`config.mk`:
```
export PLATFORM = ihp-sg13g2
export DESIGN_NAME = return_addr_stack_flat
export DESIGN_NICKNAME = d
export VERILOG_FILES = /design/src/rtl/return_addr_stack_if.sv /design/src/rtl/return_addr_stack.sv /design/src/flat_wrapper.sv
export SDC_FILE = /design/constraint.sdc
export NUM_CORES = 1
export LEC_CHECK = 0
export CORE_ASPECT_RATIO = 0.5
export CORE_UTILIZATION = 63
export CTS_BUF_LIST = sg13g2_buf_8
export CTS_CLUSTER_SIZE = 6
export DETAILED_ROUTE_END_ITERATION = 8
export DONT_BUFFER_PORTS = 1
export GPL_TIMING_DRIVEN = 0
export PLACE_DENSITY = 0.88
export SETUP_SLACK_MARGIN = 0.5
export SKIP_LAST_GASP = 1
export SYNTH_ARGS = -nofsm -noshare
export SYNTH_HDL_FRONTEND = slang
export SYNTH_SLANG_ARGS = --single-unit
```
`constraint.sdc`:
```
create_clock -name clk -period 1.8 [get_ports clk]
set_clock_uncertainty 0.05 [all_clocks]
set_input_delay 0.18 -clock clk [delete_from_list [all_inputs] [get_ports clk]]
set_output_delay 0.18 -clock clk [all_outputs]
set_load 0.02 [all_outputs]
```
`src/rtl/return_addr_stack_if.sv`:
```
// Command/response bundle between the control FSM and the return-address stack.
// The master drives commands; the slave (the stack) returns status and popped addresses.
interface return_addr_stack_if #(
    parameter int WIDTH = 32,
    parameter int AW    = 3
);
    logic             en;
    logic [1:0]       sr;
    logic [WIDTH-1:0] address;
    logic [WIDTH-1:0] raout;
    logic             ra_valid;
    logic [AW:0]      count;
    logic             empty;
    logic             full;
    logic             overflow;
    logic             underflow;

    modport master (
        output en, sr, address,
        input  raout, ra_valid, count, empty, full, overflow, underflow
    );

    modport slave (
        input  en, sr, address,
        output raout, ra_valid, count, empty, full, overflow, underflow
    );
endinterface

```
`src/rtl/return_addr_stack.sv`:
```
// Circular LIFO of return addresses: store pushes address+4, restore pops into raout.
// Overflow overwrites the oldest entry; overflow/underflow flags are sticky until rst or flush.
module return_addr_stack #(
    parameter int WIDTH = 32,
    parameter int DEPTH = 8,
    parameter int AW    = 3
) (
    input logic                clk,
    input logic                rst,
    return_addr_stack_if.slave bus
);
    typedef enum logic [1:0] {
        CMD_HOLD    = 2'd0,
        CMD_STORE   = 2'd1,
        CMD_FLUSH   = 2'd2,
        CMD_RESTORE = 2'd3
    } cmd_t;

    localparam logic [AW:0] FULL_CNT = (AW+1)'(DEPTH);

    logic [WIDTH-1:0] mem [DEPTH];
    logic [AW-1:0]    sp;
    logic [AW-1:0]    sp_m1;
    logic [AW:0]      cnt;
    logic [WIDTH-1:0] raout_q;
    logic             ra_valid_q;
    logic             ovf_q;
    logic             unf_q;
    cmd_t             cmd;
    logic             is_empty;
    logic             is_full;

    // A disabled port behaves exactly like an explicit hold command.
    always_comb begin
        cmd = CMD_HOLD;
        if (bus.en) begin
            cmd = cmd_t'(bus.sr);
        end
    end

    always_comb begin
        sp_m1    = sp - 1'b1;
        is_empty = (cnt == '0);
        is_full  = (cnt == FULL_CNT);
    end

    // Storage carries no reset; only count decides which entries are live.
    always_ff @(posedge clk) begin
        if (!rst && cmd == CMD_STORE) begin
            mem[sp] <= bus.address + WIDTH'(4);
        end
    end

    always_ff @(posedge clk) begin
        if (rst) begin
            sp         <= '0;
            cnt        <= '0;
            raout_q    <= '0;
            ra_valid_q <= 1'b0;
            ovf_q      <= 1'b0;
            unf_q      <= 1'b0;
        end else begin
            ra_valid_q <= 1'b0;
            unique case (cmd)
                CMD_STORE: begin
                    sp <= sp + 1'b1;
                    if (is_full) begin
                        ovf_q <= 1'b1;
                    end else begin
                        cnt <= cnt + 1'b1;
                    end
                end
                CMD_FLUSH: begin
                    sp    <= '0;
                    cnt   <= '0;
                    ovf_q <= 1'b0;
                    unf_q <= 1'b0;
                end
                CMD_RESTORE: begin
                    if (!is_empty) begin
                        raout_q    <= mem[sp_m1];
                        sp         <= sp_m1;
                        cnt        <= cnt - 1'b1;
                        ra_valid_q <= 1'b1;
                    end else begin
                        unf_q <= 1'b1;
                    end
                end
                default: ;
            endcase
        end
    end

    assign bus.raout     = raout_q;
    assign bus.ra_valid  = ra_valid_q;
    assign bus.count     = cnt;
    assign bus.empty     = is_empty;
    assign bus.full      = is_full;
    assign bus.overflow  = ovf_q;
    assign bus.underflow = unf_q;
endmodule

```
`src/flat_wrapper.sv`:
```
// flat-port wrapper written by rule: the top's interface ports become plain ports
module return_addr_stack_flat 
#(
    parameter int WIDTH = 32,
    parameter int DEPTH = 8,
    parameter int AW    = 3
)
  (clk, rst, bus_en, bus_sr, bus_address, bus_raout, bus_ra_valid, bus_count, bus_empty, bus_full, bus_overflow, bus_underflow);
  return_addr_stack_if #(.WIDTH(WIDTH), .AW(AW)) bus_i ();
  input logic clk;
  input logic rst;
  input wire logic [$bits(bus_i.en)-1:0] bus_en;
  input wire logic [$bits(bus_i.sr)-1:0] bus_sr;
  input wire logic [$bits(bus_i.address)-1:0] bus_address;
  output wire logic [$bits(bus_i.raout)-1:0] bus_raout;
  output wire logic [$bits(bus_i.ra_valid)-1:0] bus_ra_valid;
  output wire logic [$bits(bus_i.count)-1:0] bus_count;
  output wire logic [$bits(bus_i.empty)-1:0] bus_empty;
  output wire logic [$bits(bus_i.full)-1:0] bus_full;
  output wire logic [$bits(bus_i.overflow)-1:0] bus_overflow;
  output wire logic [$bits(bus_i.underflow)-1:0] bus_underflow;
  assign bus_i.en = bus_en;
  assign bus_i.sr = bus_sr;
  assign bus_i.address = bus_address;
  assign bus_raout = bus_i.raout;
  assign bus_ra_valid = bus_i.ra_valid;
  assign bus_count = bus_i.count;
  assign bus_empty = bus_i.empty;
  assign bus_full = bus_i.full;
  assign bus_overflow = bus_i.overflow;
  assign bus_underflow = bus_i.underflow;
  return_addr_stack #(.WIDTH(WIDTH), .DEPTH(DEPTH), .AW(AW)) u_core (.clk(clk), .rst(rst), .bus(bus_i));
endmodule
```
# Word level (Yosys, flattened, before mapping)

Memories as Yosys holds them, arrays and structs flattened. A register that Yosys moved wholly into a read port is not among the register bits.
Index checks and enable logic that the tools add are counted.

$lt $le $gt $ge: 0
Bitwise operators: 2
Divide/modulo/power cells: 0
Mux-type cells: 13
$mul: 0
Eq/ne operators: 8
Add/subtract/negate cells: 5
Reduce and logical (&&, ||, !) cells: 12
Shift-type cells: 0

Operators by type and width:

| operator                | count |
|---|---|
| $add A32 B3 Y32 const B | 1 |
| $pmux W4 S3             | 1 |
| $pmux W3 S3             | 1 |
| $mux W4                 | 2 |
| $reduce_and A2 Y1       | 4 |
| $ne A2 B2 Y1 const B    | 3 |
| $mux W1                 | 5 |
| $add A4 B1 Y4 const B   | 1 |
| $eq A2 B2 Y1 const B    | 2 |
| $eq A4 B4 Y1 const B    | 1 |
| $logic_not A4 Y1        | 1 |
| $pmux W1 S2             | 2 |
| $reduce_bool A2 Y1      | 2 |
| $sub A4 B1 Y4 const B   | 1 |
| $add A3 B1 Y3 const B   | 1 |
| $mux W3                 | 1 |
| $reduce_and A3 Y1       | 1 |
| $reduce_bool A3 Y1      | 1 |
| $sub A3 B1 Y3 const B   | 1 |
| $eq A2 B1 Y1 const B    | 1 |
| $mux W2                 | 1 |
| $ne A2 B1 Y1 const B    | 1 |
| $not A1 Y1              | 2 |
| $reduce_or A2 Y1        | 1 |
| other kinds (2)         | 2 |

Latch bits: 0
Memories kept: 1
Flip-flop bits (word level): 10
Word-level logic and storage cells: 46
Memory bits (writable): 256
Bits of input ports: 37
Bits in read-only memories: 0
Output and inout bits: 41

Memories:

| name       | depth | width | read ports | clocked after Yosys merged registers in | write ports | RTL line                | text |
|---|---|---|---|---|---|---|---|
| u_core.mem | 8     | 32    | 1          | 1                                       | 1           | return_addr_stack.sv:21 | `logic [WIDTH-1:0] mem [DEPTH];` |

# Depth between registers and ports, before layout

Gate-level depths: netlist of the first run.

Depth after elaboration: 5
Gate-level depth with buffers: 9
Depth with buffers taken out: 6

# Worst setup path before layout of the first run

Ideal clock, no wire load.

Path kind: flip-flop to flip-flop
From: reg u_core.cnt[0], in the netlist u_core.bus.count[0]
To: reg u_core.raout_q[0], in the netlist u_core.bus.raout[0], read port of u_core.mem
Slack: 0.403 ns
Data required time: 1.626 ns
Cell stages (with the launch flop): 10
Path buffers: 4
Setup time: 0.124 ns
Data arrival time: 1.223 ns
Cell sequence: dfrbpq_1 buf_1 or4_1 buf_1 inv_1 nor3_1 buf_2 buf_2 o21ai_1 a21oi_1

Cells in the longest elaborated chain, start to end: 3

RTL lines:

| element                     | RTL line                | text |
|---|---|---|
| start: declaration          | return_addr_stack.sv:24 | `logic [AW:0] cnt;` |
| start signal: assignment    | return_addr_stack.sv:70 | `cnt <= cnt + 1'b1;` |
| start signal: assignment    | return_addr_stack.sv:83 | `cnt <= cnt - 1'b1;` |
| $logic_not A4 Y1            | return_addr_stack.sv:43 | `is_empty = (cnt == '0);` |
| via bus_empty               | flat_wrapper.sv:18      | `output wire logic [$bits(bus_i.empty)-1:0] bus_empty;` |
| $not A1 Y1 (no line)        | -                       |  |
| $reduce_and A2 Y1 (no line) | -                       |  |
| end: declaration            | return_addr_stack.sv:25 | `logic [WIDTH-1:0] raout_q;` |

The timed path passes the listed nets, and every way through them passes these cells.
A chain may end at the register's enable or synchronous reset.

# Worst setup path after layout of the first run

From: in bus_sr[1]
To: reg u_core.cnt[1], in the netlist u_core.bus.count[1]

Cells in the longest elaborated chain, start to end: 4
Elaborated cells on any way between the ends: 9
Those cells by class: eq/ne: 5; mux: 2; reduce/logical: 2

RTL lines:

| element                                                      | RTL line                | text |
|---|---|---|
| start: declaration                                           | flat_wrapper.sv:13      | `input wire logic [$bits(bus_i.sr)-1:0] bus_sr;` |
| $mux W2 (*)                                                  | return_addr_stack.sv:36 | `if (bus.en) begin` |
| $eq A2 B1 Y1 or $eq A2 B2 Y1 (tied branches)                 | return_addr_stack.sv:64 | `unique case (cmd)` |
| $ne A2 B2 Y1 (no line) or $reduce_bool A3 Y1 (tied branches) | -                       |  |
| $reduce_and A3 Y1 (no line)                                  | -                       |  |

Every way passes the cells marked *; elsewhere a longest branch is shown, timed or not.

==> results.cfg, run 1 <==
[clock_tree]
cts_tree = done
cts.sinks = 298
cts_buffers = 59
clk_pin_slew_worst_paths_ps = 40
htreeDepth = 3
clk_latency_ps = 330
cts.path.max_buffers = 3
cts_root_buf = buf_8

[sta]
drv_fanout = 0
finalSetupTns_ps = 0
finalMaxSlewViolations = 0
min_period_over_period_pct = 98.43
hold_slack_ps = 83.61
slew_headroom_pct = 74.12
hold_viol = 0
tightest_slew_ps = 649.0
grt_setup_unrepaired = yes
report.final.setup_viol = 0
setup_ws_ps = 28.32
timing.fmax_mhz = 564.4
period_needed_ps = 1772

[cells_and_area]
stdcell_area_um2 = 37040
fin_nets = 1881
postLayoutCoreUtil_pct = 96.78
layout_common_cells = tiehi (298), dfrbpq_1 (291), o21ai_1 (197)
instances_no_fill = 1849
diodes = 0
area_delta_synth_final_pct = 48.33
drive_gt1_share_pct = 29.80
final_common_cell = tiehi

[die]
start_util_pct = 65.24
die_w_um = 316.6
die-area_um2 = 55650
tapCellCount = 0
die_h_um = 175.8
row_count = 36
ioPinCount = 78
core_area_um2 = 38280

[place]
gp_congestion = 0.4562
pre_cts_slack_ps = -490.7
placed_area_um2 = 27820
dp.cells = 1640
hpwl_um = 45030
portBuffers = 0

[route]
via_per_inst = 8.805
drt_iter0_drc = 2884
vias = 16280
avgRoutedWirePerCell_um = 63.57
drc = 0
firstDrtPassIters = 6
drtAntennaViolNets = 0
drt-total-wl_um = 117500

[yosys]
synth_area_leader_cell = dfrbpq_1
ys_seq_area_share_pct = 58.46
synth_area_per_cell_um2 = 19.88
yosysWarningCount = 1
synth_cells = 1256
synth.distinct_cells = 29
synthTopCellsByArea = dfrbpq_1 (58%), mux4_1 (9.9%), o21ai_1 (7.2%)
ys_seq_elements = 298
yosys.area.top_type_share_pct = 58.46
synth_area_um2 = 24970

[global_route]
grt_use_total_pct = 20.00
grt.overflow.total = 0
grt_pass1_wl_um = 122100
antenna_found_initial = 0
grt_pass1_vias = 13460
grt_max_degree = 9

[flow_run]
drv_cap = 0

[setup_path]
path_class = in -> reg
required_ps = 1950
start_kind = primary input
slowest_delay_ps = 160
path_max_fanout = 2
worstSetupEndpointType = flip-flop
cp_common_cell = buf_1
critical-path-slowest-cell = o21ai_1
arrival_ps = 1920
path_cells = buf_16 -> buf_8 -> nand2b_2 -> buf_1 -> buf_1 -> buf_1 -> buf_1 -> buf_1 -> buf_1 -> buf_1 -> buf_1 -> buf_1 -> buf_1 -> buf_2 -> o21ai_1 -> a22oi_1 -> o21ai_1 -> and2_1
r2r_slack_ps = 110

[power_and_ir_drop]
power_leakage_nw = 614.6
power.total_mw = 16.94
power_density_nw_per_um2 = 457.3
ir_worst_vdd_mv = 6.382

[outcome]
status = finished clean

[hold_path]
hold_path.class = in -> reg
## worst max-delay path, delay by kind of cell
kind | cells | cell delay, ps
AOI/OAI and AO/OA | 3 | 450
buffers and inverters | 13 | 990
and+or+nand+nor | 2 | 290
## power breakdown
part / internal (mW) / switching [mW]
Combinational: 0.752 / 1.10
Clock: 2.66 / 2.36
Sequential: 9.66 / 0.402
## flip-flops by register name, summed over array words and instances (netlist names)
| register | cells |
|---|---|
| u_core.bus.underflow | 1 |
| u_core.bus.ra_valid | 1 |
| u_core.sp | 3 |
| u_core.bus.overflow | 1 |
| u_core.bus.count | 4 |
| u_core.mem | 256 |
| u_core.bus.raout | 32 |
## final timing paths
check | cells after the start | start | to
setup / recovery | 18 | bus_sr[1] | u_core.bus.count[1]
hold / removal | 3 | bus_address[13] | u_core.mem[2][13]
setup reg to reg | 13 | u_core.bus.count[0] | u_core.bus.raout[18]
hold reg to reg | 2 | u_core.mem[4][28] | u_core.mem[4][28]
## layer usage
metal	GRT usage [%]	wire length [um]	part of all wire, %	vias to the layer above
Metal5	0.3363	4720	4.0	-
Metal4	7.614	24000	20	453
Metal3	28.21	48080	41	2621
Metal2	46.38	40740	35	7613
Metal1	-	-	-	5593
## synthesized netlist by cell type
| cell | number |
|---|---|
| a21oi_1 | 157 |
| a22oi_1 | 4 |
| and2_1 | 8 |
| and3_1 | 3 |
| and4_1 | 2 |
| buf_1 | 87 |
| buf_16 | 1 |
| buf_2 | 18 |
| buf_4 | 1 |
| dfrbpq_1 | 298 |
| inv_1 | 8 |
| mux2_1 | 20 |
| mux4_1 | 65 |
| nand2_1 | 142 |
| nand2b_1 | 35 |
| nand3_1 | 15 |
| nand3b_1 | 1 |
| nand4_1 | 10 |
| nor2_1 | 133 |
| nor2b_1 | 3 |
| nor3_1 | 10 |
| nor4_1 | 1 |
| nor4_2 | 2 |
| o21ai_1 | 197 |
| or3_1 | 1 |
| or4_1 | 1 |
| tiehi | 1 |
| xnor2_1 | 8 |
| xor2_1 | 24 |
## logic make-up after synthesis
family / Yosys count / synth area share (%)
xor gates and xnor gates: 32 / 1.860
muxes: 85 / 11.37
and+or+nand+nor: 367 / 11.65
AOI/OAI and AO/OA: 358 / 13.03
DFF: 298 / 58.46
buffers and inverters: 115 / 3.596
other: 1 / 0.02906
## repair_timing
item,in CTS,in global routing
pin swaps,36,79
hold buffers,2,0
resized for setup,305,507
setup buffers,60,81
endpoints found under the setup margin,281,286
endpoints found under the hold margin,3,0
## layout make-up
class                           instances  area, um2
Clock inverter                          1      7.258
Tie cell                              298       2163
Sequential cell                       298      14610
Buffer                                107       2743
Timing Repair Buffer                  230       5416
Inverter                                8      56.25
Fill cell                             325       1234
Clock buffer                           65       1533
Multi-Input combinational cell        842      10510
(Power assumes the default switching activity.)
==> inputs of run 2 (changes only) <==
CTS_CLUSTER_SIZE = 4   (was 6)
GPL_ROUTABILITY_DRIVEN = 0   (was unset)
PLACE_DENSITY = unset   (was 0.88)
PLACE_DENSITY_LB_ADDON = 0.1   (was unset)
==> run 2 against run 1 <==
Compared with the run above:
- the flow now finishes with violations (fanout limit)
- cell area is 6.4% lower
- clock-buffer cell count is 32 higher
- via count is 13% lower
- wire length is 25% lower
- cell count is 1.4% lower
- fmax is 18% higher
- power is 5.5% higher
- critical path type is now reg -> reg
- critical endpoint is now u_core.bus.raout[20]
- largest cell class unchanged
- largest power group unchanged
==> results.cfg, run 2 (synthesis gave the netlist of run 1 again) <==
[sta]
grt_setup_unrepaired = yes
hold_slack_ps = 79.25
timing.fmax_mhz = 663.9
period_needed_ps = 1506
finalMaxSlewViolations = 0
tightest_slew_ps = 530.4
report.final.setup_viol = 0
setup_ws_ps = 293.8
slew_headroom_pct = 78.85
hold_viol = 0
min_period_over_period_pct = 83.68
drv_fanout = 1

[setup_path]
required_ps = 1940
worstSetupEndpointType = flip-flop
arrival_ps = 1650
path_class = reg -> reg
path_max_fanout = 8
worst_r2r_path_depth = 7
start_kind = flip-flop

[route]
firstDrtPassIters = 5
avgRoutedWirePerCell_um = 48.19
drt_iter0_drc = 1804
drtAntennaViolNets = 0
via_per_inst = 7.777
drt-total-wl_um = 87850
drc = 0
vias = 14180

[clock_tree]
cts_root_buf = buf_8
clk_pin_slew_worst_paths_ps = 30
cts_buffers = 92
clk_latency_ps = 340
cts_tree = done
cts.path.max_buffers = 3
htreeDepth = 4
cts.sinks = 298

[die]
ioPinCount = 78
die_w_um = 316.6
tapCellCount = 0
core_area_um2 = 38280
die_h_um = 175.8
start_util_pct = 65.24
die-area_um2 = 55650
row_count = 36

[power_and_ir_drop]
p_clk_share_pct = 35.9
internal-power_mw = 14.27
p_sw_share_pct = 20.17
power_leakage_nw = 649.0
power_density_nw_per_um2 = 515.4
combPwrFrac_pct = 8.2
p_switching_mw = 3.605
ir_worst_vdd_mv = 10.59
seq_power_share_pct = 55.8

[cells_and_area]
diodes = 0
area_delta_synth_final_pct = 38.87
drive_gt1_share_pct = 22.16
final_common_cell = tiehi
fill_cells = 726
instances_no_fill = 1823
layout_common_cells = tiehi (298), dfrbpq_1 (291), buf_8 (212)
multi_input_area_um2 = 9830
largest_register_ffs = 256
largest_register = u_core.mem
fin_nets = 1856
regArea_um2 = 14610

[global_route]
grt_max_degree = 17
grt.overflow.total = 0
grt_pass1_wl_um = 99600
antenna_found_initial = 0
grt_use_total_pct = 16.02
grt_pass1_vias = 12020

[outcome]
violations = fanout limit
status = finished with violations

[place]
dp.cells = 1640
hpwl_um = 44900
pre_cts_slack_ps = -517.4
portBuffers = 0

[flow_run]
drv_cap = 0

[hold_path]
hold_path.class = in -> reg
hold_depth = 3
==> run 2: layer usage <==
layer / track usage, % / share of wire (%) / wire length, um
Metal5: 0.1308 / 0.96 / 843
Metal4: 2.613 / 18 / 16170
Metal3: 24.63 / 40 / 35150
Metal2: 38.27 / 41 / 35680
==> run 2: area by class of cell <==
cell class	count	share of cell area, %
sequential	298	42.13
inverter	8	0.1622
clock inverter	1	0.02093
tie	298	6.236
buffer	107	5.771
timing repair buffer	172	10.74
multi-input combinational	842	28.35
clock buffer	97	6.597
==> run 2: repair_timing <==
item / in CTS / in global routing
endpoints found under the hold margin: 4 / 1
setup endpoints to repair: 291 / 271
pin swaps: 30 / 59
gates resized for setup: 275 / 240
setup buffers: 37 / 44
hold buffers: 3 / 1
cloned: 0 / 0
==> run 2: critical path, cell delays in order (launching register included) <==
cell,delay [ps]
dfrbpq_2,190
buf_8,80
buf_2,110
buf_1,110
buf_1,170
buf_1,330
o21ai_1,160
a21oi_1,150
==> run 2: worst paths after layout <==
| kind | start | endpoint | slack (ps) |
|---|---|---|---|
| worst max-delay path | u_core.sp[2] | u_core.bus.raout[20] | 290 |
| worst max register to register | u_core.sp[2] | u_core.bus.raout[20] | 290 |
| worst min register to register | u_core.mem[6][25] | u_core.mem[6][25] | 230 |
| worst min-delay path | bus_address[12] | u_core.mem[3][12] | 80 |
==> run 2: stage by stage <==
stage	util, %	instance area (um2)	TNS (ps)	power, mW
finish	90.60	34680	0	17.87
global route	90.60	34680	0	18.10
CTS	84.22	32240	0	17.04
detailed placement	72.67	27820	-30810	10.91
global placement	71.02	27190	-265.9	10.81
floorplan	-	27190	0	10.60
==> run 2: power by group through the flow <==
stage / sequential [mW] / combinational, mW / clock, mW
floorplan: 9.88 / 0.721 / 0
global placement: 9.93 / 0.889 / 0
detailed placement: 9.95 / 0.962 / 0
CTS: 9.89 / 1.14 / 6.02
global route: 10.0 / 1.52 / 6.58
finish: 9.98 / 1.47 / 6.42
==> inputs of run 3 (changes only) <==
CORE_UTILIZATION = 57   (was 63)
clock period = 1.33 ns   (was 1.8 ns; I/O delays follow)
==> run 3 against run 2 <==
Compared with the run above:
- the run ends with fanout limit, setup timing unresolved
- cell count is 6.0% higher
- non-clock buffer count is 107 higher
- sequential share of layout area is 5.7 points lower
- sequential cell count stayed put
- cell area is 16% higher
- combinational power is 73% higher
==> results.cfg, run 3 (synthesis gave the netlist of run 1 again) <==
[outcome]
status = finished with violations
violations = fanout limit, setup timing

[clock_tree]
cts_root_buf = buf_8
htreeDepth = 4
cts_tree = done
cts.path.max_buffers = 3
clk_latency_ps = 360
cts.sinks = 298
clk_pin_slew_worst_paths_ps = 30
cts_buffers = 92

[hold_path]
hold_path.class = in -> reg

[die]
ioPinCount = 78
start_util_pct = 58.80
die_w_um = 331.0
core_area_um2 = 42470
row_count = 38
tapCellCount = 0
die-area_um2 = 60580
die_h_um = 183.0

[cells_and_area]
drive_gt1_share_pct = 37.14
layout_common_cells = tiehi (298), dfrbpq_1 (277), buf_8 (200)
fin_nets = 1963
largest_register = u_core.mem
area_delta_synth_final_pct = 60.71
largest_register_ffs = 256
diodes = 0
final_common_cell = tiehi
stdcell_area_um2 = 40130

[sta]
hold_viol = 0
period_needed_ps = 1527
tightest_slew_ps = 597.0
grt_setup_unrepaired = yes
hold_slack_ps = 4.494
drv_fanout = 1
slew_headroom_pct = 76.19
finalMaxSlewViolations = 0
report.final.setup_viol = 211
min_period_over_period_pct = 114.8
setup_ws_ps = -197.0
timing.fmax_mhz = 654.9

[route]
drtAntennaViolNets = 0
vias = 15480
wl_metal3_um = 45480
wl_metal4_um = 18880
drt-total-wl_um = 110100
avgRoutedWirePerCell_um = 56.96
drc = 0
firstDrtPassIters = 7
via_per_inst = 8.010
drt_iter0_drc = 2440
metal2_length_um = 43250

[global_route]
grt_pass1_vias = 13460
grt_pass1_wl_um = 121500
grt_use_total_pct = 18.22
grt.overflow.total = 0
antenna_found_initial = 0
grt_max_degree = 17

[setup_path]
path_cells = buf_16 -> buf_16 -> nand4_1 -> buf_4 -> buf_8 -> buf_16 -> buf_16 -> buf_16 -> nor3_2 -> nand3_1 -> xor2_1 -> buf_8 -> buf_1 -> o21ai_1
cp_common_cell = buf_16
path_class = in -> reg
arrival_ps = 1680
cp_num_buf_inv = 9
start_kind = primary input
required_ps = 1480
worstSetupEndpointType = flip-flop
path_max_fanout = 8
critPathTopFamily = buffers and inverters
critical-path-slowest-cell = nand3_1
slowest_delay_ps = 180

[power_and_ir_drop]
power_leakage_nw = 752.5
power_density_nw_per_um2 = 627.2
ir_worst_vdd_mv = 7.528

[place]
placed_area_um2 = 29310
pre_cts_slack_ps = -913.3
portBuffers = 0
hpwl_um = 45920

[flow_run]
drv_cap = 0
[run 3: cell type report]
class | instances | area, um2
repair buffers | 279 | 6976
clock buffers | 97 | 2288
clock inverters | 4 | 23.59
plain buffers | 107 | 3199
tie cells | 298 | 2163
fillers | 517 | 2337
inverters | 8 | 56.25
flip-flops and latches | 298 | 14640
multi-input cells | 842 | 10790
[run 3: per-layer routing]
layer	track usage (%)	share of wire [%]	up-vias
Metal1	-	-	5788
Metal2	42.69	39	7505
Metal3	27.81	41	2015
Metal4	3.493	17	175
Metal5	0.5991	2.3	-
[run 3: path summary, 6_finish.rpt]
check,start,depth (start not counted),to,slack (ps)
max reg2reg,u_core.bus.count[2],11,u_core.bus.raout[26],-140
min,bus_address[13],3,u_core.mem[1][13],4
max,bus_address[2],14,u_core.mem[6][14],-200
min reg2reg,u_core.mem[7][19],2,u_core.mem[7][19],250
[run 3: what timing repair did]
action	CTS	global route
setup endpoints to repair	302	316
endpoints found under the hold margin	41	3
resized for setup	467	278
pin swaps	82	131
setup buffers	99	75
hold buffers	16	2
[run 3: report_power, final]
part	total [mW]	internal, mW	switching (mW)
sequential	13.6	13.1	0.498
clock	9.02	5.35	3.67
combinational	2.55	1.15	1.39
total	25.2	19.6	5.56
[run 3: metrics by stage]
step	utilization (%)	setup TNS (ps)	total power [mW]	std cells
after floorplan	-	0	14.45	1553
after global placement	67.53	-54340	14.75	1553
after detailed placement	69.02	-141860	14.89	1640
after CTS	87.48	-691.6	23.46	1856
after global routing	94.50	-19740	25.37	1933
final	94.50	-13080	25.17	1933
[run 3: worst register-to-register path: stages (launching register included)]
cell and delay (ps):
dfrbpq_2 220, buf_8 90, or4_1 210, buf_8 90, inv_8 40, nor3_2 40, buf_8 100, buf_16 90
buf_16 80, buf_16 80, o21ai_1 160, a21oi_1 90
